Note: the PDK is modified. The flow below ran on ASAP7 with modified .lib files, in which the cells' delays, pin capacitances and power were randomly rescaled. The results are therefore not those of the original ASAP7. The other PDK files (.lef, .gds, wire RC) are unchanged.

<file path="config.mk">
export PLATFORM = asap7
export DESIGN_NAME = tdm_multiplexer_flat
export DESIGN_NICKNAME = d
export VERILOG_FILES = /design/src/rtl/tdm_multiplexer_if.sv /design/src/rtl/tdm_multiplexer.sv /design/src/flat_wrapper.sv
export SDC_FILE = /design/constraint.sdc
export NUM_CORES = 1
export LEC_CHECK = 0
export BC_NLDM_LIB_FILES = /design/modified/asap7sc7p5t_AO_RVT_FF_nldm_211120.lib /design/modified/asap7sc7p5t_INVBUF_RVT_FF_nldm_220122.lib /design/modified/asap7sc7p5t_OA_RVT_FF_nldm_211120.lib /design/modified/asap7sc7p5t_SIMPLE_RVT_FF_nldm_211120.lib /design/modified/asap7sc7p5t_SEQ_RVT_FF_nldm_220123.lib
export BUFFER_PORTS_ARGS = -buffer_cell BUFx2_ASAP7_75t_R
export CAP_MARGIN = 5
export CORE_AREA = 2 2 8.2 8.4
export CORNER = BC
export CTS_CLUSTER_SIZE = 25
export DETAILED_ROUTE_END_ITERATION = 8
export DIE_AREA = 0 0 10.2 10.4
export PLACE_DENSITY_LB_ADDON = 0.1
export SYNTH_ARGS = -nofsm -noshare
export SYNTH_HDL_FRONTEND = slang
export SYNTH_SLANG_ARGS = --single-unit
</file>
<file path="constraint.sdc">
# times in ps, capacitances in fF
create_clock -name clk -period 235 [get_ports clk]
set_clock_uncertainty 20 [all_clocks]
set_input_delay 47 -clock clk [delete_from_list [all_inputs] [get_ports clk]]
set_output_delay 47 -clock clk [all_outputs]
set_load 1 [all_outputs]
</file>
<file path="src/rtl/tdm_multiplexer_if.sv">
// Signal bundle for the 8-channel TDM serializer: frame request and channel data in,
// serialized slot bit, slot index and frame status out.
interface tdm_multiplexer_if;
    logic start;
    logic d0, d1, d2, d3, d4, d5, d6, d7;
    logic out;
    logic s0, s1, s2;
    logic valid;
    logic busy;
    logic done;
    logic par_slot;

    modport master (
        output start, d0, d1, d2, d3, d4, d5, d6, d7,
        input  out, s0, s1, s2, valid, busy, done, par_slot
    );

    modport slave (
        input  start, d0, d1, d2, d3, d4, d5, d6, d7,
        output out, s0, s1, s2, valid, busy, done, par_slot
    );
endinterface

</file>
<file path="src/rtl/tdm_multiplexer.sv">
// 8-channel TDM serializer: latches d7..d0 on start, emits one bit per slot held HOLD_CYCLES clocks.
// Optional trailing parity slot compiled in with macro TDM_PARITY_EN.
module tdm_multiplexer #(
    parameter int HOLD_CYCLES = 1
) (
    input  logic              clk,
    input  logic              reset,
    tdm_multiplexer_if.slave  bus
);
    typedef enum logic [1:0] {IDLE, SEND, PAR, DONE} state_t;

    localparam logic [3:0] HOLD_LAST = 4'(HOLD_CYCLES - 1);

    state_t     state, state_n;
    logic [7:0] frame, frame_n;
    logic [2:0] slot, slot_n;
    logic [3:0] hold, hold_n;
    logic [7:0] d_in;
    logic       hold_end;

    logic       out_q, valid_q, busy_q, done_q;
    logic [2:0] s_q;
    logic       out_n, valid_n, busy_n, done_n;
    logic [2:0] s_n;

    assign d_in     = {bus.d7, bus.d6, bus.d5, bus.d4, bus.d3, bus.d2, bus.d1, bus.d0};
    assign hold_end = (hold == HOLD_LAST);

    always_ff @(posedge clk or posedge reset) begin
        if (reset) begin
            state <= IDLE;
            frame <= '0;
            slot  <= '0;
            hold  <= '0;
        end else begin
            state <= state_n;
            frame <= frame_n;
            slot  <= slot_n;
            hold  <= hold_n;
        end
    end

    always_comb begin
        state_n = state;
        frame_n = frame;
        slot_n  = slot;
        hold_n  = hold;
        case (state)
            IDLE: begin
                if (bus.start) begin
                    frame_n = d_in;
                    slot_n  = '0;
                    hold_n  = '0;
                    state_n = SEND;
                end
            end
            SEND: begin
                if (hold_end) begin
                    hold_n = '0;
                    slot_n = slot + 3'd1;   // wraps to 0 after slot 7
                    if (slot == 3'd7) begin
`ifdef TDM_PARITY_EN
                        state_n = PAR;
`else
                        state_n = DONE;
`endif
                    end
                end else begin
                    hold_n = hold + 4'd1;
                end
            end
`ifdef TDM_PARITY_EN
            PAR: begin
                if (hold_end) begin
                    hold_n  = '0;
                    state_n = DONE;
                end else begin
                    hold_n = hold + 4'd1;
                end
            end
`endif
            DONE:    state_n = IDLE;
            default: state_n = IDLE;
        endcase
    end

    // Outputs are decoded from the next state and registered, so they change on the same
    // edge as the state and no input reaches an output combinationally.
    always_comb begin
        out_n   = 1'b0;
        s_n     = 3'b000;
        valid_n = 1'b0;
        busy_n  = 1'b0;
        done_n  = 1'b0;
        case (state_n)
            SEND: begin
                out_n   = frame_n[slot_n];
                s_n     = slot_n;
                valid_n = 1'b1;
                busy_n  = 1'b1;
            end
`ifdef TDM_PARITY_EN
            PAR: begin
                out_n  = ^frame_n;
                busy_n = 1'b1;
            end
`endif
            DONE: begin
                done_n = 1'b1;
                busy_n = 1'b1;
            end
            default: ;
        endcase
    end

    always_ff @(posedge clk or posedge reset) begin
        if (reset) begin
            out_q   <= 1'b0;
            s_q     <= 3'b000;
            valid_q <= 1'b0;
            busy_q  <= 1'b0;
            done_q  <= 1'b0;
        end else begin
            out_q   <= out_n;
            s_q     <= s_n;
            valid_q <= valid_n;
            busy_q  <= busy_n;
            done_q  <= done_n;
        end
    end

`ifdef TDM_PARITY_EN
    logic par_q;
    always_ff @(posedge clk or posedge reset) begin
        if (reset) par_q <= 1'b0;
        else       par_q <= (state_n == PAR);
    end
    assign bus.par_slot = par_q;
`else
    assign bus.par_slot = 1'b0;
`endif

    assign bus.out   = out_q;
    assign bus.s0    = s_q[0];
    assign bus.s1    = s_q[1];
    assign bus.s2    = s_q[2];
    assign bus.valid = valid_q;
    assign bus.busy  = busy_q;
    assign bus.done  = done_q;
endmodule

</file>
<file path="src/flat_wrapper.sv">
// flat-port wrapper written by rule: the top's interface ports become plain ports
module tdm_multiplexer_flat 
#(
    parameter int HOLD_CYCLES = 1
)
  (clk, reset, bus_start, bus_d0, bus_d1, bus_d2, bus_d3, bus_d4, bus_d5, bus_d6, bus_d7, bus_out, bus_s0, bus_s1, bus_s2, bus_valid, bus_busy, bus_done, bus_par_slot);
  tdm_multiplexer_if bus_i ();
  input  logic clk;
  input  logic reset;
  input wire logic [$bits(bus_i.start)-1:0] bus_start;
  input wire logic [$bits(bus_i.d0)-1:0] bus_d0;
  input wire logic [$bits(bus_i.d1)-1:0] bus_d1;
  input wire logic [$bits(bus_i.d2)-1:0] bus_d2;
  input wire logic [$bits(bus_i.d3)-1:0] bus_d3;
  input wire logic [$bits(bus_i.d4)-1:0] bus_d4;
  input wire logic [$bits(bus_i.d5)-1:0] bus_d5;
  input wire logic [$bits(bus_i.d6)-1:0] bus_d6;
  input wire logic [$bits(bus_i.d7)-1:0] bus_d7;
  output wire logic [$bits(bus_i.out)-1:0] bus_out;
  output wire logic [$bits(bus_i.s0)-1:0] bus_s0;
  output wire logic [$bits(bus_i.s1)-1:0] bus_s1;
  output wire logic [$bits(bus_i.s2)-1:0] bus_s2;
  output wire logic [$bits(bus_i.valid)-1:0] bus_valid;
  output wire logic [$bits(bus_i.busy)-1:0] bus_busy;
  output wire logic [$bits(bus_i.done)-1:0] bus_done;
  output wire logic [$bits(bus_i.par_slot)-1:0] bus_par_slot;
  assign bus_i.start = bus_start;
  assign bus_i.d0 = bus_d0;
  assign bus_i.d1 = bus_d1;
  assign bus_i.d2 = bus_d2;
  assign bus_i.d3 = bus_d3;
  assign bus_i.d4 = bus_d4;
  assign bus_i.d5 = bus_d5;
  assign bus_i.d6 = bus_d6;
  assign bus_i.d7 = bus_d7;
  assign bus_out = bus_i.out;
  assign bus_s0 = bus_i.s0;
  assign bus_s1 = bus_i.s1;
  assign bus_s2 = bus_i.s2;
  assign bus_valid = bus_i.valid;
  assign bus_busy = bus_i.busy;
  assign bus_done = bus_i.done;
  assign bus_par_slot = bus_i.par_slot;
  tdm_multiplexer #(.HOLD_CYCLES(HOLD_CYCLES)) u_core (.clk(clk), .reset(reset), .bus(bus_i));
endmodule
</file>
<file path="asap7_excerpts/config.mk">
# Excerpt of asap7/config.mk
# A value set with ?= is a default, which the design's own settings replace.
export DONT_USE_CELLS          = *x1p*_ASAP7* *xp*_ASAP7*
export DONT_USE_CELLS          += SDF* ICG*
export IO_PLACER_H             ?= M4
export IO_PLACER_V             ?= M5
export MIN_ROUTING_LAYER       ?= M2
export MIN_CLK_ROUTING_LAYER   ?= M4
export MAX_ROUTING_LAYER       ?= M7
</file>
<file path="asap7_excerpts/tech.lef">
# Excerpt of asap7/lef/asap7_tech_1x_201209.lef
LAYER M2
  TYPE ROUTING ;
  DIRECTION HORIZONTAL ;
  WIDTH 0.018 ;
  PITCH 0.045 0.036 ;
END M2
LAYER M3
  TYPE ROUTING ;
  DIRECTION VERTICAL ;
  PITCH 0.036 ;
  WIDTH 0.018 ;
END M3
LAYER M4
  TYPE ROUTING ;
  DIRECTION HORIZONTAL ;
  PITCH 0.048 ;
  WIDTH 0.024 ;
END M4
LAYER M5
  TYPE ROUTING ;
  DIRECTION VERTICAL ;
  PITCH 0.048 ;
  WIDTH 0.024 ;
END M5
LAYER M6
  TYPE ROUTING ;
  DIRECTION HORIZONTAL ;
  PITCH 0.064 ;
  WIDTH 0.032 ;
END M6
LAYER M7
  TYPE ROUTING ;
  DIRECTION VERTICAL ;
  PITCH 0.064 ;
  WIDTH 0.032 ;
  TYPE ROUTING ;
  DIRECTION VERTICAL ;
END M7
# Excerpt of asap7/lef/asap7sc7p5t_28_R_1x_220121a.lef
SITE asap7sc7p5t
  CLASS CORE ;
  SIZE 0.054 BY 0.270 ;
END asap7sc7p5t
</file>
<file path="asap7_excerpts/setRC.tcl">
# Excerpt of asap7/setRC.tcl
# Resistance in kohm and capacitance in fF, per um of wire. Final timing uses extracted values instead.
set_layer_rc -layer M2 -resistance 4.62311E-02 -capacitance 1.84542E-01
set_layer_rc -layer M3 -resistance 3.63251E-02 -capacitance 1.53955E-01
set_layer_rc -layer M4 -resistance 2.03083E-02 -capacitance 1.89434E-01
set_layer_rc -layer M5 -resistance 1.93005E-02 -capacitance 1.71593E-01
set_layer_rc -layer M6 -resistance 1.18619E-02 -capacitance 1.76146E-01
set_layer_rc -layer M7 -resistance 1.25311E-02 -capacitance 1.47030E-01
set_wire_rc -signal -resistance 3.23151E-02 -capacitance 1.73323E-01
set_wire_rc -clock -resistance 5.13971E-02 -capacitance 1.44549E-01
</file>
<file path="asap7_excerpts/modified/cells.lib">
/* Modified .lib (not the original ASAP7 values) */
/* Excerpt of the modified library that the flow read. It holds, for a selection of cell families,
   the type with the most instances after synthesis (run 1). It also covers part of the worst setup
   path after layout (run 1). Some of that path's arcs have their delay table, with only the index
   points near the path's slews and loads. Of an arc's conditions, only those that set its delay on
   the path are kept. Further tables are examples, with their first few index points only. All files
   have the units and conditions of the first. Everything else is left out. */
/* /design/modified/asap7sc7p5t_AO_RVT_FF_nldm_211120.lib (modified) */
library (asap7sc7p5t_AO_RVT_FF_nldm_211120) {
  delay_model : table_lookup;
  capacitive_load_unit (1,ff);
  leakage_power_unit : "1pW";
  time_unit : "1ps";
  voltage_unit : "1V";
  nom_voltage : 0.77;
  lu_table_template (delay_template_7x7_x1) {
    variable_1 : input_net_transition;
    variable_2 : total_output_net_capacitance;
  }
  power_lut_template (power_template_7x7_x1) {
    variable_1 : input_transition_time;
    variable_2 : total_output_net_capacitance;
  }
  cell (AO21x1_ASAP7_75t_R) {
    area : 0.08748;
    leakage_power () {
      value : 37.7269;
    }
    pin (Y) {
      direction : output;
      function : "(A1 * A2) + (B)";
      internal_power () {
        related_pin : "B";
        when : "(!A1 * !A2)";
        rise_power (power_template_7x7_x1) {
          index_1 ("5, 10, 20");
          index_2 ("0.72, 1.44, 2.88");
          values ( \
            "0.113352, 0.118685, 0.12331", \
            "0.10791, 0.112298, 0.117084", \
            "0.104723, 0.1087, 0.113755" \
          );
        }
      }
    }
    pin (A1) {
      direction : input;
      capacitance : 0.458806;
    }
    pin (A2) {
      direction : input;
      capacitance : 0.469288;
    }
    pin (B) {
      direction : input;
      capacitance : 0.469503;
    }
  }
  cell (AO22x2_ASAP7_75t_R) {
    area : 0.1458;
    pin (Y) {
      direction : output;
      function : "(A1 * A2) + (B1 * B2)";
      timing () {
        related_pin : "A2";
        timing_sense : positive_unate;
        timing_type : combinational;
        when : "(A1 * !B1 * !B2)";
        cell_rise (delay_template_7x7_x1) {
          index_1 ("5, 10, 20");
          index_2 ("1.44, 2.88, 5.76");
          values ( \
            "11.6212, 13.388, 16.416", \
            "12.6271, 14.3935, 17.4228", \
            "14.622, 16.3533, 19.3865" \
          );
        }
      }
    }
    pin (A1) {
      direction : input;
      capacitance : 0.423801;
    }
    pin (A2) {
      direction : input;
      capacitance : 0.460608;
    }
    pin (B1) {
      direction : input;
      capacitance : 0.450942;
    }
    pin (B2) {
      direction : input;
      capacitance : 0.480087;
    }
  }
}
/* /design/modified/asap7sc7p5t_INVBUF_RVT_FF_nldm_220122.lib (modified) */
library (asap7sc7p5t_INVBUF_RVT_FF_nldm_211120) {
  lu_table_template (delay_template_7x7_x1) {
    variable_1 : input_net_transition;
    variable_2 : total_output_net_capacitance;
  }
  cell (BUFx2_ASAP7_75t_R) {
    area : 0.0729;
    leakage_power () {
      value : 40.8799;
    }
    pin (Y) {
      direction : output;
      function : "A";
    }
    pin (A) {
      direction : input;
      capacitance : 0.455863;
    }
  }
  cell (BUFx3_ASAP7_75t_R) {
    area : 0.08748;
    pin (Y) {
      direction : output;
      function : "A";
      timing () {
        related_pin : "A";
        timing_sense : positive_unate;
        timing_type : combinational;
        cell_rise (delay_template_7x7_x1) {
          index_1 ("20, 40, 80");
          index_2 ("2.88, 5.76, 11.52");
          values ( \
            "16.2704, 18.9668, 23.8624", \
            "19.6495, 22.3763, 27.3577", \
            "24.0478, 26.8481, 31.8485" \
          );
        }
      }
    }
    pin (A) {
      direction : input;
      capacitance : 0.547875;
    }
  }
  cell (INVx1_ASAP7_75t_R) {
    area : 0.04374;
    leakage_power () {
      value : 14.3511;
    }
    pin (Y) {
      direction : output;
      function : "!A";
      timing () {
        related_pin : "A";
        timing_sense : negative_unate;
        timing_type : combinational;
        cell_rise (delay_template_7x7_x1) {
          index_1 ("5, 10, 20");
          index_2 ("0.72, 1.44, 2.88");
          values ( \
            "6.12619, 8.45559, 13.0169", \
            "7.86955, 10.4392, 14.98", \
            "10.3367, 13.75, 19.1284" \
          );
        }
      }
    }
    pin (A) {
      direction : input;
      capacitance : 0.50595;
    }
  }
}
/* /design/modified/asap7sc7p5t_OA_RVT_FF_nldm_211120.lib (modified) */
library (asap7sc7p5t_OA_RVT_FF_nldm_211120) {
  lu_table_template (delay_template_7x7_x1) {
    variable_1 : input_net_transition;
    variable_2 : total_output_net_capacitance;
  }
  cell (OAI21x1_ASAP7_75t_R) {
    area : 0.11664;
    leakage_power () {
      value : 60.4392;
    }
    pin (Y) {
      direction : output;
      function : "(!A1 * !A2) + (!B)";
      timing () {
        related_pin : "B";
        timing_sense : negative_unate;
        timing_type : combinational;
        when : "(!A1 * A2)";
        cell_rise (delay_template_7x7_x1) {
          index_1 ("5, 10, 20, 40");
          index_2 ("0.72, 1.44");
          values ( \
            "4.37984, 5.37783", \
            "5.59725, 6.86517", \
            "7.28393, 9.00853", \
            "9.57349, 11.9187" \
          );
        }
      }
    }
    pin (A1) {
      direction : input;
      capacitance : 1.11529;
    }
    pin (A2) {
      direction : input;
      capacitance : 0.971028;
    }
    pin (B) {
      direction : input;
      capacitance : 1.241;
    }
  }
}
/* /design/modified/asap7sc7p5t_SIMPLE_RVT_FF_nldm_211120.lib (modified) */
library (asap7sc7p5t_SIMPLE_RVT_FF_nldm_250407) {
  lu_table_template (delay_template_7x7) {
    variable_1 : input_net_transition;
    variable_2 : total_output_net_capacitance;
  }
  power_lut_template (power_template_7x7) {
    variable_1 : input_transition_time;
    variable_2 : total_output_net_capacitance;
  }
  cell (AND4x1_ASAP7_75t_R) {
    area : 0.10206;
    cell_leakage_power : 38.9434;
    leakage_power () {
      value : 38.9434;
    }
    pin (Y) {
      direction : output;
      function : "(A * B * C * D)";
      timing () {
        related_pin : "C";
        timing_sense : positive_unate;
        timing_type : combinational;
        cell_fall (delay_template_7x7) {
          index_1 ("10, 20, 40");
          index_2 ("0.72, 1.44");
          values ( \
            "17.0644, 19.5912", \
            "20.8067, 23.3671", \
            "25.9983, 28.653" \
          );
        }
      }
    }
    pin (A) {
      direction : input;
      capacitance : 0.62471;
    }
    pin (B) {
      direction : input;
      capacitance : 0.583166;
    }
    pin (C) {
      direction : input;
      capacitance : 0.581505;
    }
    pin (D) {
      direction : input;
      capacitance : 0.598553;
    }
  }
  cell (NAND3x1_ASAP7_75t_R) {
    area : 0.16038;
    cell_leakage_power : 57.8564;
    leakage_power () {
      value : 57.8564;
    }
    pin (Y) {
      direction : output;
      function : "(!A) + (!B) + (!C)";
    }
    pin (A) {
      direction : input;
      capacitance : 0.951856;
    }
    pin (B) {
      direction : input;
      capacitance : 0.925913;
    }
    pin (C) {
      direction : input;
      capacitance : 0.893385;
    }
  }
  cell (NAND3x2_ASAP7_75t_R) {
    area : 0.2916;
    pin (Y) {
      direction : output;
      function : "(!A) + (!B) + (!C)";
      timing () {
        related_pin : "B";
        timing_sense : negative_unate;
        timing_type : combinational;
        cell_fall (delay_template_7x7) {
          index_1 ("10, 20");
          index_2 ("1.44, 2.88, 5.76, 11.52");
          values ( \
            "8.08691, 9.83303, 12.9624, 19.0742", \
            "9.34356, 11.3581, 14.9391, 21.3201" \
          );
        }
      }
    }
    pin (A) {
      direction : input;
      capacitance : 1.93704;
    }
    pin (B) {
      direction : input;
      capacitance : 1.89003;
    }
    pin (C) {
      direction : input;
      capacitance : 1.75359;
    }
  }
  cell (NOR2x1_ASAP7_75t_R) {
    area : 0.08748;
    cell_leakage_power : 35.7809;
    leakage_power () {
      value : 35.7809;
    }
    pin (Y) {
      direction : output;
      function : "(!A * !B)";
      timing () {
        related_pin : "A";
        timing_sense : negative_unate;
        timing_type : combinational;
        cell_rise (delay_template_7x7) {
          index_1 ("5, 10, 20");
          index_2 ("0.72, 1.44");
          values ( \
            "7.55087, 9.65316", \
            "8.90717, 11.0766", \
            "10.6545, 13.241" \
          );
        }
      }
      internal_power () {
        related_pin : "B";
        rise_power (power_template_7x7) {
          index_1 ("5, 10");
          index_2 ("0.72, 1.44, 2.88");
          values ( \
            "0.65271, 0.667794, 0.679926", \
            "0.635939, 0.648449, 0.664934" \
          );
        }
      }
    }
    pin (A) {
      direction : input;
      capacitance : 1.05676;
    }
    pin (B) {
      direction : input;
      capacitance : 1.07106;
    }
  }
  cell (OR2x6_ASAP7_75t_R) {
    area : 0.17496;
    cell_leakage_power : 170.046;
    leakage_power () {
      value : 170.046;
    }
    pin (Y) {
      direction : output;
      function : "(A) + (B)";
    }
    pin (A) {
      direction : input;
      capacitance : 1.03505;
    }
    pin (B) {
      direction : input;
      capacitance : 1.03064;
    }
  }
  cell (OR4x1_ASAP7_75t_R) {
    area : 0.10206;
    pin (Y) {
      direction : output;
      function : "(A) + (B) + (C) + (D)";
      timing () {
        related_pin : "C";
        timing_sense : positive_unate;
        timing_type : combinational;
        cell_fall (delay_template_7x7) {
          index_1 ("5, 10");
          index_2 ("0.72, 1.44, 2.88");
          values ( \
            "25.7613, 28.7302, 33.5757", \
            "26.6815, 29.6367, 34.4877" \
          );
        }
      }
    }
    pin (A) {
      direction : input;
      capacitance : 0.610945;
    }
    pin (B) {
      direction : input;
      capacitance : 0.57069;
    }
    pin (C) {
      direction : input;
      capacitance : 0.569471;
    }
    pin (D) {
      direction : input;
      capacitance : 0.586312;
    }
  }
  cell (TIEHIx1_ASAP7_75t_R) {
    area : 0.04374;
    cell_leakage_power : 0.761064;
    leakage_power () {
      value : 0.761064;
    }
    pin (H) {
      direction : output;
      function : "1";
    }
  }
  cell (XNOR2x2_ASAP7_75t_R) {
    area : 0.16038;
    cell_leakage_power : 75.6389;
    leakage_power () {
      value : 75.6389;
    }
    pin (Y) {
      direction : output;
      function : "(A * B) + (!A * !B)";
      timing () {
        related_pin : "A";
        timing_sense : non_unate;
        timing_type : combinational;
        cell_rise (delay_template_7x7) {
          index_1 ("5, 10");
          index_2 ("1.44, 2.88");
          values ( \
            "18.2471, 20.2424", \
            "19.2638, 21.2639" \
          );
        }
      }
    }
    pin (A) {
      direction : input;
      capacitance : 1.00648;
    }
    pin (B) {
      direction : input;
      capacitance : 0.943336;
    }
  }
}
/* /design/modified/asap7sc7p5t_SEQ_RVT_FF_nldm_220123.lib (modified) */
library (asap7sc7p5t_SEQ_RVT_FF_nldm_220123) {
  lu_table_template (delay_template_7x7) {
    variable_1 : input_net_transition;
    variable_2 : total_output_net_capacitance;
  }
  power_lut_template (passive_power_template_7x1) {
    variable_1 : input_transition_time;
  }
  cell (DFFASRHQNx1_ASAP7_75t_R) {
    area : 0.37908;
    leakage_power () {
      value : 114.403;
    }
    pin (QN) {
      direction : output;
      function : "IQN";
      timing () {
        related_pin : "CLK";
        timing_sense : non_unate;
        timing_type : rising_edge;
        cell_rise (delay_template_7x7) {
          index_1 ("10, 20");
          index_2 ("2.88, 5.76, 11.52");
          values ( \
            "45.4417, 54.6339, 70.3089", \
            "48.014, 57.2091, 72.8782" \
          );
        }
      }
    }
    pin (CLK) {
      direction : input;
      capacitance : 0.337112;
      internal_power () {
        when : "(!D * !RESETN * !SETN * !QN)";
        rise_power (passive_power_template_7x1) {
          index_1 ("5, 10, 20");
          values ( \
            "0.27429, 0.270321, 0.266477" \
          );
        }
      }
    }
    pin (D) {
      direction : input;
      capacitance : 0.417697;
    }
    pin (RESETN) {
      direction : input;
      capacitance : 0.537949;
    }
    pin (SETN) {
      direction : input;
      capacitance : 0.780188;
    }
    ff (IQN,IQNN) {
      clear : "!SETN";
      clocked_on : "CLK";
      next_state : "!D";
      preset : "!RESETN";
    }
  }
}
</file>
The following results are with the modified .lib, not the original.
**The excerpt's cells in the synthesized netlist (run 1)**

Cells by type:

| library cell | count | area of all instances (sq um) |
|---|---|---|
| DFFASRHQNx1 | 22 | 8.340 |
| INVx1 | 15 | 0.656 |
| AO21x1 | 10 | 0.875 |
| NOR2x1 | 10 | 0.875 |
| OAI21x1 | 7 | 0.816 |
| AND4x1 | 6 | 0.612 |
| BUFx2 | 6 | 0.437 |
| NAND3x1 | 3 | 0.481 |
| XNOR2x2 | 2 | 0.321 |
| NAND3x2 | 1 | 0.292 |
| OR2x6 | 1 | 0.175 |
| AO22x2 | 1 | 0.146 |
| OR4x1 | 1 | 0.102 |
| TIEHIx1 | 1 | 0.044 |
| other types (16) | 31 | 3.514 |
| total | 117 | 17.686 |

**Cell delays on the worst setup path of the routed design (run 1)**

With extracted wires. A load is pins plus wire; the timer also models wire resistance, so a delay can differ from the table's value at that load.

- Kind: register to register
- Launch clock arrival: 29.0 ps

Arcs:

| library cell | timing arc | edge in and out | input wire delay (ps) | input slew (ps) | load (fF) | cell delay (ps) | arrival at the output (ps) |
|---|---|---|---|---|---|---|---|
| DFFASRHQNx1 | CLK->QN | rise->rise | 0.0 | 19.4 | 3.37 | 49.3 | 78.3 |
| AND4x1 | D->Y | rise->rise | 0.1 | 29.3 | 2.32 | 38.3 | 116.8 |
| BUFx3 | A->Y | rise->rise | 0.1 | 26.1 | 4.72 | 18.9 | 135.8 |
| NAND3x2 | B->Y | rise->fall | 0.3 | 12.4 | 5.59 | 13.1 | 149.2 |
| AND4x1 | C->Y | fall->fall | 0.4 | 21.4 | 0.69 | 21.0 | 170.6 |
| OR4x1 | C->Y | fall->fall | 0.0 | 8.6 | 1.34 | 28.9 | 199.6 |
| OAI21x1 | B->Y | fall->rise | 0.1 | 13.6 | 0.49 | 5.7 | 205.4 |
| AO22x2 | A2->Y | rise->rise | 0.0 | 11.0 | 0.57 | 11.8 | 217.2 |

- Arrival time: 217.3 ps
- Data required time: 232.7 ps
- Path slack: 15.5 ps

The following results are with the modified .lib, not the original.
==> run_results.csv, run 1 <==
group,metric,value,unit
placed_design,dp_hpwl,232,um
routing,wl_m4,23,um
sta,post-route-period-util,0.934,
status,status,"completed",
placed_design,port_buffers,17,
cells_and_area,drive_gt1_frac,0.329,
routing,avgRoutedWirePerCell,1.38,um
sta,fin_crit,220,ps
sta,slew_violations,0,
worst_setup_path,critical_path.max_fanout,7,
cts,clkTransAtPathRegs,20,ps
worst_hold_path,holdPathEnd,"u_core.frame[1]$_DFF_PP0_",
routing,drt_iter0_drc,10,
cells_and_area,mostFrequentLayoutCells,"22 x DFFASRHQNx1, 22 x TIEHIx1, 20 x BUFx2, 15 x INVx1",
routing,routed_wl,281,um
die,die_h,10.4,um
cells_and_area,nFillCells,219,
worst_setup_path,startpoint_type,"flip-flop",
pwr,power_density,28100,nW/um^2
cts,htreeDepth,1,
cts,cts_setup_buffers,0,
routing,wl_m2,113,um
grt,track_usage,0.0350,
worst_hold_path,hold_path.class,"primary input to flip-flop",
cts,clkSinkCount,22,
worst_setup_path,crit_slowest_cell,"DFFASRHQNx1",
die,initial_core_util,0.467,
die,core,37.9,sq um
sta,setup_viol,0,
grt,grt_pass1_vias,1015,
worst_setup_path,ff2ff_path_depth,7,
routing,route.m3.wl,133,um
cts,postCtsHoldBufs,0,
routing,vias,1068,
logic_synthesis,ys_types,30,
cts,clk_latency,29,ps
cts,numCtsBuffers,3,
worst_setup_path,r2r-end,"u_core.bus.out$_DFF_PP0_",
sta,tightest_slew,109,ps
sta,hold_viol,0,
flow_run,drv_cap,0,
routing,drc,0,
routing,vias_per_cell,5.24,
worst_hold_path,hp-start,"bus_d1",
grt,grt-ovfl-total,0,
logic_synthesis,yosys_most_used_dff,"DFFASRHQNx1",
logic_synthesis,syn-instance-count,117,
worst_hold_path,hold_depth,2,
logic_synthesis,async_reset_ff_frac,1.00,
worst_setup_path,r2r_slack,15,ps
sta,fmaxAchievable,4560,MHz
worst_setup_path,worst_setup_path_end_kind,"flip-flop",
grt,grt_max_degree,23,
die,rows,23,
pwr,leakagePower,5.88,nW
cells_and_area,stdcell_area,21.4,sq um
cts,clock_path_buffers,2,
logic_synthesis,synth-warning-count,1,
routing,drt_pass1_iterations,2,
cells_and_area,nets,170,
logic_synthesis,ys_ff_latch,22,
worst_setup_path,slowest_delay,49,ps
worst_setup_path,arrival,217,ps
worst_setup_path,crit_top_cell,"AND4x1",
logic_synthesis,netlist_area,17.7,sq um
sta,rsz0062_at_grt,"false",
grt,grt_pass1_wl,479,um
die,die_x,10.2,um
cells_and_area,areaGrowthSynthToFinish,21.0,%
worst_setup_path,r2r-start,"u_core.hold[2]$_DFFE_PP0P_",
routing,ant_nets,0,
worst_setup_path,crit_chain,"AND4x1, BUFx3, NAND3x2, AND4x1, OR4x1, OAI21x1, AO22x2",
pwr,ir_drop,6700,uV
cts,cts_tree,"done",
cts,cts_root_buf,"BUFx2",
die,die_area,106,sq um
sta,slew_headroom,0.658,
placed_design,placed_area,21.0,sq um
placed_design,globalplace.congestion,0.497,
die,ios,19,
worst_setup_path,worstSetupPathType,"flip-flop to flip-flop",
worst_setup_path,crit_required,233,ps
logic_synthesis,syn_avg_cell_area,0.151,sq um
cells_and_area,diodes,0,
logic_synthesis,ys_seq_area_frac,0.472,
sta,setup_tns,0,ps
cts,ctsResizeCount,0,
## area by class of cell
| cell class | count | area, sq um | area share |
|---|---|---|---|
| Clock buffer | 4 | 0.394 | 0.0184 |
| Multi-Input combinational cell | 67 | 7.61 | 0.356 |
| Tie cell | 23 | 1.01 | 0.0470 |
| Inverter | 17 | 0.773 | 0.0361 |
| Sequential cell | 22 | 8.34 | 0.390 |
| Tap cell | 46 | 1.34 | 0.0627 |
| Timing Repair Buffer | 25 | 1.94 | 0.0906 |
## worst max-delay path: cells and delay by family, from the launching register on
family	cells	cell delay, ps
simple gates	4	101
buf+inv	1	19
flops	1	49
compound gates	2	18
## per-layer routing
layer / vias up / share of wire / track usage
M1: 440 / - / -
M2: 580 / 0.40 / 0.0755
M3: 37 / 0.47 / 0.0663
M4: 11 / 0.082 / 0.0172
M5: 0 / 0.039 / 0.0131
M6: 0 / 0 / 0
M7: - / 0 / 0
## Yosys cell counts, types with 3 or more instances
library cell | count | area (sq um)
NOR2x1 | 10 | 0.875
OA21x2 | 5 | 0.510
AND2x2 | 3 | 0.262
BUFx2 | 6 | 0.437
OAI21x1 | 7 | 0.816
NAND2x1 | 3 | 0.262
NAND3x1 | 3 | 0.481
AO21x1 | 10 | 0.875
BUFx6f | 3 | 0.437
AND4x1 | 6 | 0.612
INVx1 | 15 | 0.656
DFFASRHQNx1 | 22 | 8.34
## worst max path at each step
| stage | start | end | slack (ps) | cells after the start |
|---|---|---|---|---|
| after floorplan | u_core.hold[1]$_DFFE_PP0P_ | u_core.bus.out$_DFF_PP0_ | 16 | 8 |
| after global placement | u_core.hold[2]$_DFFE_PP0P_ | u_core.bus.out$_DFF_PP0_ | 20 | 7 |
| after detailed placement | u_core.hold[2]$_DFFE_PP0P_ | u_core.bus.out$_DFF_PP0_ | 18 | 7 |
| after CTS | u_core.hold[2]$_DFFE_PP0P_ | u_core.bus.out$_DFF_PP0_ | 15 | 7 |
| after global routing | u_core.hold[2]$_DFFE_PP0P_ | u_core.bus.out$_DFF_PP0_ | 9 | 7 |
| final | u_core.hold[2]$_DFFE_PP0P_ | u_core.bus.out$_DFF_PP0_ | 15 | 7 |
## state kept, by name (all words and copies together), names as in the netlist
signal and cells:
u_core.hold 4, u_core.state 2, u_core.s_q 3, u_core.frame 8
u_core.bus.out 1, u_core.slot 3, u_core.bus.valid 1
## per-stage QoR
step	utilization	setup WS, ps	hold slack (ps)	std cells	power [mW]
after floorplan	-	15.5	17.4	138	0.523
after global placement	0.554	20.0	18.8	200	0.550
after detailed placement	0.554	18.0	19.1	200	0.553
after CTS	0.565	15.0	2.01	204	0.608
after global routing	0.565	8.76	0.412	204	0.632
final	0.565	15.5	2.40	204	0.602
## where the power goes
group	internal, mW	switching [mW]
clock	0.0240	0.0322
combinational	0.179	0.131
sequential	0.195	0.0414
## kinds of logic (layout without fill, tap and decap cells)
logic type,after synthesis,in the layout,share of synthesized area
AND/OR/NAND/NOR,33,33,0.204
AO/OA/AOI/OAI,32,32,0.208
buffers and inverters,26,46,0.0932
flip-flops,22,22,0.472
other,2,23,0.00495
XOR/XNOR,2,2,0.0181
Note: power is estimated with default switching activity, not from simulation.
==> run 2: changes to the inputs <==
- CORE_AREA: 2 2 8.2 8.4 -> 2 2 7.8 8
- DIE_AREA: 0 0 10.2 10.4 -> 0 0 9.8 10
- clock period: 235 -> 275 ps (I/O delays scaled with it)
The following results are with the modified .lib, not the original.
==> run 2 against run 1 <==
  * Flip-flop and latch count did not move
  * Non-clock buffer count fell by 6
  * Routed wire length fell by 3.6%
  * Critical path depth fell by 1
  * Die area fell by 7.6%
  * Fmax fell by 9.3%
  * Sequential share of layout area rose by 1.2 points
  * Global-route usage barely moved
  * Register-to-register slack improved by 17 ps
  * Count of clock-buffer cells in the layout did not move
  * Critical endpoint unchanged
  * Worst hold slack improved by 7.9 ps
  * Cell area fell by 3.0%
==> run_results.csv, run 2 (same netlist as run 1, synthesis figures left out) <==
group,metric,value,unit
sta,tightest_slew,108,ps
routing,wl_m4,26,um
cells_and_area,largestRegisters,"u_core.frame x8, u_core.hold x4",
sta,fin_crit,242,ps
die,core,32.5,sq um
flow_run,drv_cap,0,
cells_and_area,areaGrowthSynthToFinish,17.4,%
sta,fmaxAchievable,4130,MHz
grt,track_usage,0.0353,
cts,clkSinkCount,22,
routing,drt_iter0_drc,19,
cts,cts_root_buf,"BUFx2",
die,die_area,98.0,sq um
routing,vias_per_cell,5.52,
worst_setup_path,arrival,241,ps
worst_setup_path,crit_required,273,ps
cells_and_area,largest_reg_flops,8,
cells_and_area,drive_gt1_frac,0.303,
cts,htreeDepth,1,
cts,clk_latency,29,ps
grt,grt_pass1_wl,459,um
routing,avgRoutedWirePerCell,1.40,um
grt,grt_pass1_vias,1014,
cells_and_area,nets,164,
pwr,ir_drop,11400,uV
pwr,power_density,24500,nW/um^2
cells_and_area,mostFrequentLayoutCells,"22 x DFFASRHQNx1, 22 x TIEHIx1, 20 x BUFx2, 15 x INVx1",
routing,ant_nets,0,
cts,cts_setup_buffers,0,
worst_hold_path,hold_path.class,"primary input to flip-flop",
routing,route.m3.wl,131,um
die,die_x,9.80,um
placed_design,globalplace.congestion,0.501,
die,initial_core_util,0.545,
die,ios,19,
pwr,leakagePower,5.57,nW
worst_setup_path,startpoint_type,"flip-flop",
placed_design,dp_hpwl,218,um
worst_setup_path,critical_path.max_fanout,7,
die,die_h,10,um
cells_and_area,regMostFlops,"u_core.frame",
routing,vias,1070,
status,status,"completed",
sta,post-route-period-util,0.881,
routing,drt_pass1_iterations,2,
cts,clkTransAtPathRegs,20,ps
die,rows,21,
cells_and_area,multiInputGateArea,7.61,sq um
routing,drc,0,
cells_and_area,fin_util,0.640,
cells_and_area,diodes,0,
cts,ctsResizeCount,0,
grt,grt_max_degree,23,
sta,setup_viol,0,
cts,clock_path_buffers,2,
sta,slew_violations,0,
sta,setup_tns,0,ps
placed_design,port_buffers,17,
sta,slew_headroom,0.664,
cts,postCtsHoldBufs,0,
cells_and_area,nFillCells,181,
routing,routed_wl,271,um
cells_and_area,seq_area,8.34,sq um
cts,numCtsBuffers,3,
worst_setup_path,worst_setup_path_end_kind,"flip-flop",
grt,grt-ovfl-total,0,
sta,hold_viol,0,
worst_setup_path,worstSetupPathType,"flip-flop to flip-flop",
routing,wl_m2,103,um
sta,rsz0062_at_grt,"false",
cts,cts_tree,"done",
-- run 2: stage by stage --
stage / power (mW) / hold WS (ps) / cells / setup slack, ps / instance area, sq um
floorplan: 0.447 / 17.4 / 138 / 55.5 / 18.6
global placement: 0.461 / 18.7 / 190 / 39.4 / 20.4
detailed placement: 0.465 / 18.6 / 190 / 36.2 / 20.4
CTS: 0.512 / 10.1 / 194 / 33.3 / 20.8
global route: 0.532 / 8.60 / 194 / 27.0 / 20.8
finish: 0.510 / 10.3 / 194 / 32.8 / 20.8
-- run 2: final timing paths --
check,startpoint,endpoint,slack (ps),depth (start not counted)
min in group asynchronous,reset,u_core.frame[4]$_DFF_PP0_,29,2
worst min-delay path,bus_d5,u_core.frame[5]$_DFF_PP0_,10,2
worst max-delay path,u_core.hold[1]$_DFFE_PP0P_,u_core.bus.out$_DFF_PP0_,33,6
worst min register to register,u_core.frame[0]$_DFF_PP0_,u_core.frame[0]$_DFF_PP0_,19,2
max in group asynchronous,reset,u_core.hold[1]$_DFFE_PP0P_,189,2
worst max register to register,u_core.hold[1]$_DFFE_PP0P_,u_core.bus.out$_DFF_PP0_,33,6
-- run 2: critical path, cell delays in order, from the launching register on --
cell and delay (ps):
DFFASRHQNx1 53, AND4x1 62, AND2x4 31, AND4x1 28, AO21x2 10, AND2x4 17
AO22x2 11
-- run 2: per-layer routing --
metal	part of all wire	track usage	up-vias
M1	-	-	428
M7	0	0	-
M5	0.037	0.0123	0
M3	0.48	0.0712	54
M6	0	0	0
M2	0.38	0.0705	576
M4	0.096	0.0179	12
-- run 2: power breakdown --
part / internal, mW / switching [mW]
registers: 0.167 / 0.0390
logic: 0.149 / 0.107
clock network: 0.0205 / 0.0279
total: 0.336 / 0.174
-- run 2: final cells by class --
type,instances,area share
well taps,42,0.0590
repair buffers,19,0.0681
flip-flops and latches,22,0.402
tie cells,23,0.0485
inverters,17,0.0372
multi-input cells,67,0.367
clock buffers,4,0.0190
==> run 3: changes to the inputs <==
- CORE_AREA: 2 2 7.8 8 -> 2 2 8.1 8.3
- CTS_BUF_LIST: not set -> BUFx8_ASAP7_75t_R
- DIE_AREA: 0 0 9.8 10 -> 0 0 10.1 10.3
- GPL_TIMING_DRIVEN: not set -> 0
The following results are with the modified .lib, not the original.
==> run 3 against run 2 <==
  * Sequential share of layout area down 1.8 points
  * Flip-flop and latch count unchanged
  * Routed wire length up 1.1%
  * Largest power group unchanged
==> run_results.csv, run 3 (same netlist as run 1, synthesis figures left out) <==
group,metric,value,unit
status,status,"completed",
placed_design,dp.cells,199,
routing,drc,0,
cts,clock_path_buffers,2,
routing,drt_iter0_drc,12,
worst_setup_path,cp_num_buf_inv,2,
cells_and_area,nFillCells,200,
routing,drt_pass1_iterations,2,
cts,clk_latency,31,ps
worst_setup_path,arrival,224,ps
sta,setup_viol,0,
placed_design,place_ws,50.3,ps
worst_setup_path,critical_path.max_fanout,7,
worst_setup_path,critPathTopFamily,"simple AND/OR/NAND/NOR gates",
pwr,ir_drop,6370,uV
worst_setup_path,startpoint_type,"flip-flop",
grt,grt_pass1_wl,467,um
routing,avgRoutedWirePerCell,1.35,um
placed_design,dp_hpwl,224,um
cells_and_area,nets,171,
grt,grt_max_degree,23,
grt,grt_pass1_vias,1043,
worst_setup_path,crit_required,273,ps
grt,track_usage,0.0344,
sta,fmaxAchievable,4430,MHz
die,rows,22,
grt,grt-ovfl-total,0,
die,ios,19,
routing,vias,1081,
worst_setup_path,worst_setup_path_end_kind,"flip-flop",
cts,postCtsHoldBufs,0,
sta,fin_crit,226,ps
cells_and_area,regMostFlops,"u_core.frame",
cts,cts_tree,"done",
cts,cts_root_buf,"BUFx8",
placed_design,port_buffers,17,
worst_setup_path,slowest_delay,50,ps
die,initial_core_util,0.492,
sta,hold_viol,0,
cts,htreeDepth,1,
cts,clkTransAtPathRegs,10,ps
cells_and_area,largest_reg_flops,8,
flow_run,drv_cap,0,
sta,worst_slack,49.0,ps
sta,rsz0062_at_grt,"false",
die,die_h,10.3,um
sta,setup_tns,0,ps
routing,routed_wl,274,um
routing,vias_per_cell,5.33,
worst_setup_path,worstSetupPathType,"flip-flop to flip-flop",
cells_and_area,diodes,0,
pwr,p_total,542,uW
cts,cts_setup_buffers,0,
worst_hold_path,hold_path.class,"primary input to flip-flop",
sta,post-route-period-util,0.822,
sta,slew_headroom,0.647,
cts,numCtsBuffers,3,
pwr,power_density,24900,nW/um^2
sta,slew_violations,0,
worst_setup_path,r2r-start,"u_core.hold[1]$_DFFE_PP0P_",
routing,ant_nets,0,
sta,tightest_slew,113,ps
worst_setup_path,startpoint,"u_core.hold[1]$_DFFE_PP0P_",
placed_design,globalplace.congestion,0.479,
die,die_area,104,sq um
routing,wl_m2,109,um
routing,wl_m4,23,um
worst_hold_path,hp-start,"bus_d1",
cells_and_area,largestRegisters,"u_core.frame x8, u_core.hold x4",
cells_and_area,drive_gt1_frac,0.333,
cts,ctsResizeCount,0,
cells_and_area,final_cells,203,
cts,clkSinkCount,22,
routing,route.m3.wl,126,um
die,die_x,10.1,um
pwr,leakagePower,5.99,nW
cells_and_area,fin_util,0.605,
cells_and_area,areaGrowthSynthToFinish,22.8,%
cells_and_area,mostFrequentLayoutCells,"23 x BUFx2, 22 x DFFASRHQNx1, 22 x TIEHIx1, 15 x INVx1",
worst_setup_path,crit_chain,"AND4x1, BUFx6f, AND2x4, AND4x1, AO21x2, BUFx6f, AND2x4, AO22x2",
cells_and_area,final_common_cell,"BUFx2",
worst_setup_path,crit_slowest_cell,"DFFASRHQNx1",
die,core,35.9,sq um
[run 3: cell count changes in the layout (fill, tap and decap cells not counted)]
cell,delta
BUFx3,-2
BUFx8,+2
BUFx2,+3
BUFx6f,+3
INVx3,+1
[run 3: cell type report]
| class | count | area [sq um] | area share |
|---|---|---|---|
| inverter | 17 | 0.773 | 0.0356 |
| sequential | 22 | 8.34 | 0.384 |
| buffer | 9 | 0.875 | 0.0403 |
| tie | 23 | 1.01 | 0.0463 |
| timing repair buffer | 17 | 1.24 | 0.0570 |
| multi-input combinational | 67 | 7.61 | 0.350 |
| tap | 44 | 1.28 | 0.0591 |
| clock buffer | 3 | 0.525 | 0.0242 |
| clock inverter | 1 | 0.0729 | 0.00336 |
[run 3: metal layers]
layer	vias up	part of all wire	track usage
M6	0	0	0
M3	39	0.46	0.0640
M5	0	0.051	0.0167
M4	12	0.084	0.0178
M2	588	0.40	0.0709
M7	-	0	0
M1	442	-	-
[run 3: worst register-to-register path, delay by kind of cell, from the launching register on]
kind | cells | stage delay, ps
flip-flops | 1 | 50
AND/OR/NAND/NOR | 4 | 98
buffers and inverters | 2 | 26
AO/OA/AOI/OAI | 2 | 20
[run 3: where the power goes]
group,internal [mW],switching (mW)
combinational,0.161,0.110
sequential,0.168,0.0387
clock,0.0346,0.0298
[run 3: worst paths after layout]
kind / slack (ps) / endpoint / cells past startpoint
max: 49 / u_core.bus.out$_DFF_PP0_ / 8
min: 12 / u_core.frame[1]$_DFF_PP0_ / 2
max reg2reg: 49 / u_core.bus.out$_DFF_PP0_ / 8
min reg2reg: 20 / u_core.frame[2]$_DFF_PP0_ / 2
max in group asynchronous: 187 / u_core.hold[2]$_DFFE_PP0P_ / 2
min in group asynchronous: 32 / u_core.state[1]$_DFF_PP0_ / 2
[run 3: metrics by stage]
step                      area, sq um  hold slack, ps
after floorplan                  18.6            17.4
after CTS                        21.7            11.3
final                            21.7            11.7
after detailed placement         21.1            19.5
after global routing             21.7            10.4
after global placement           21.1            19.0
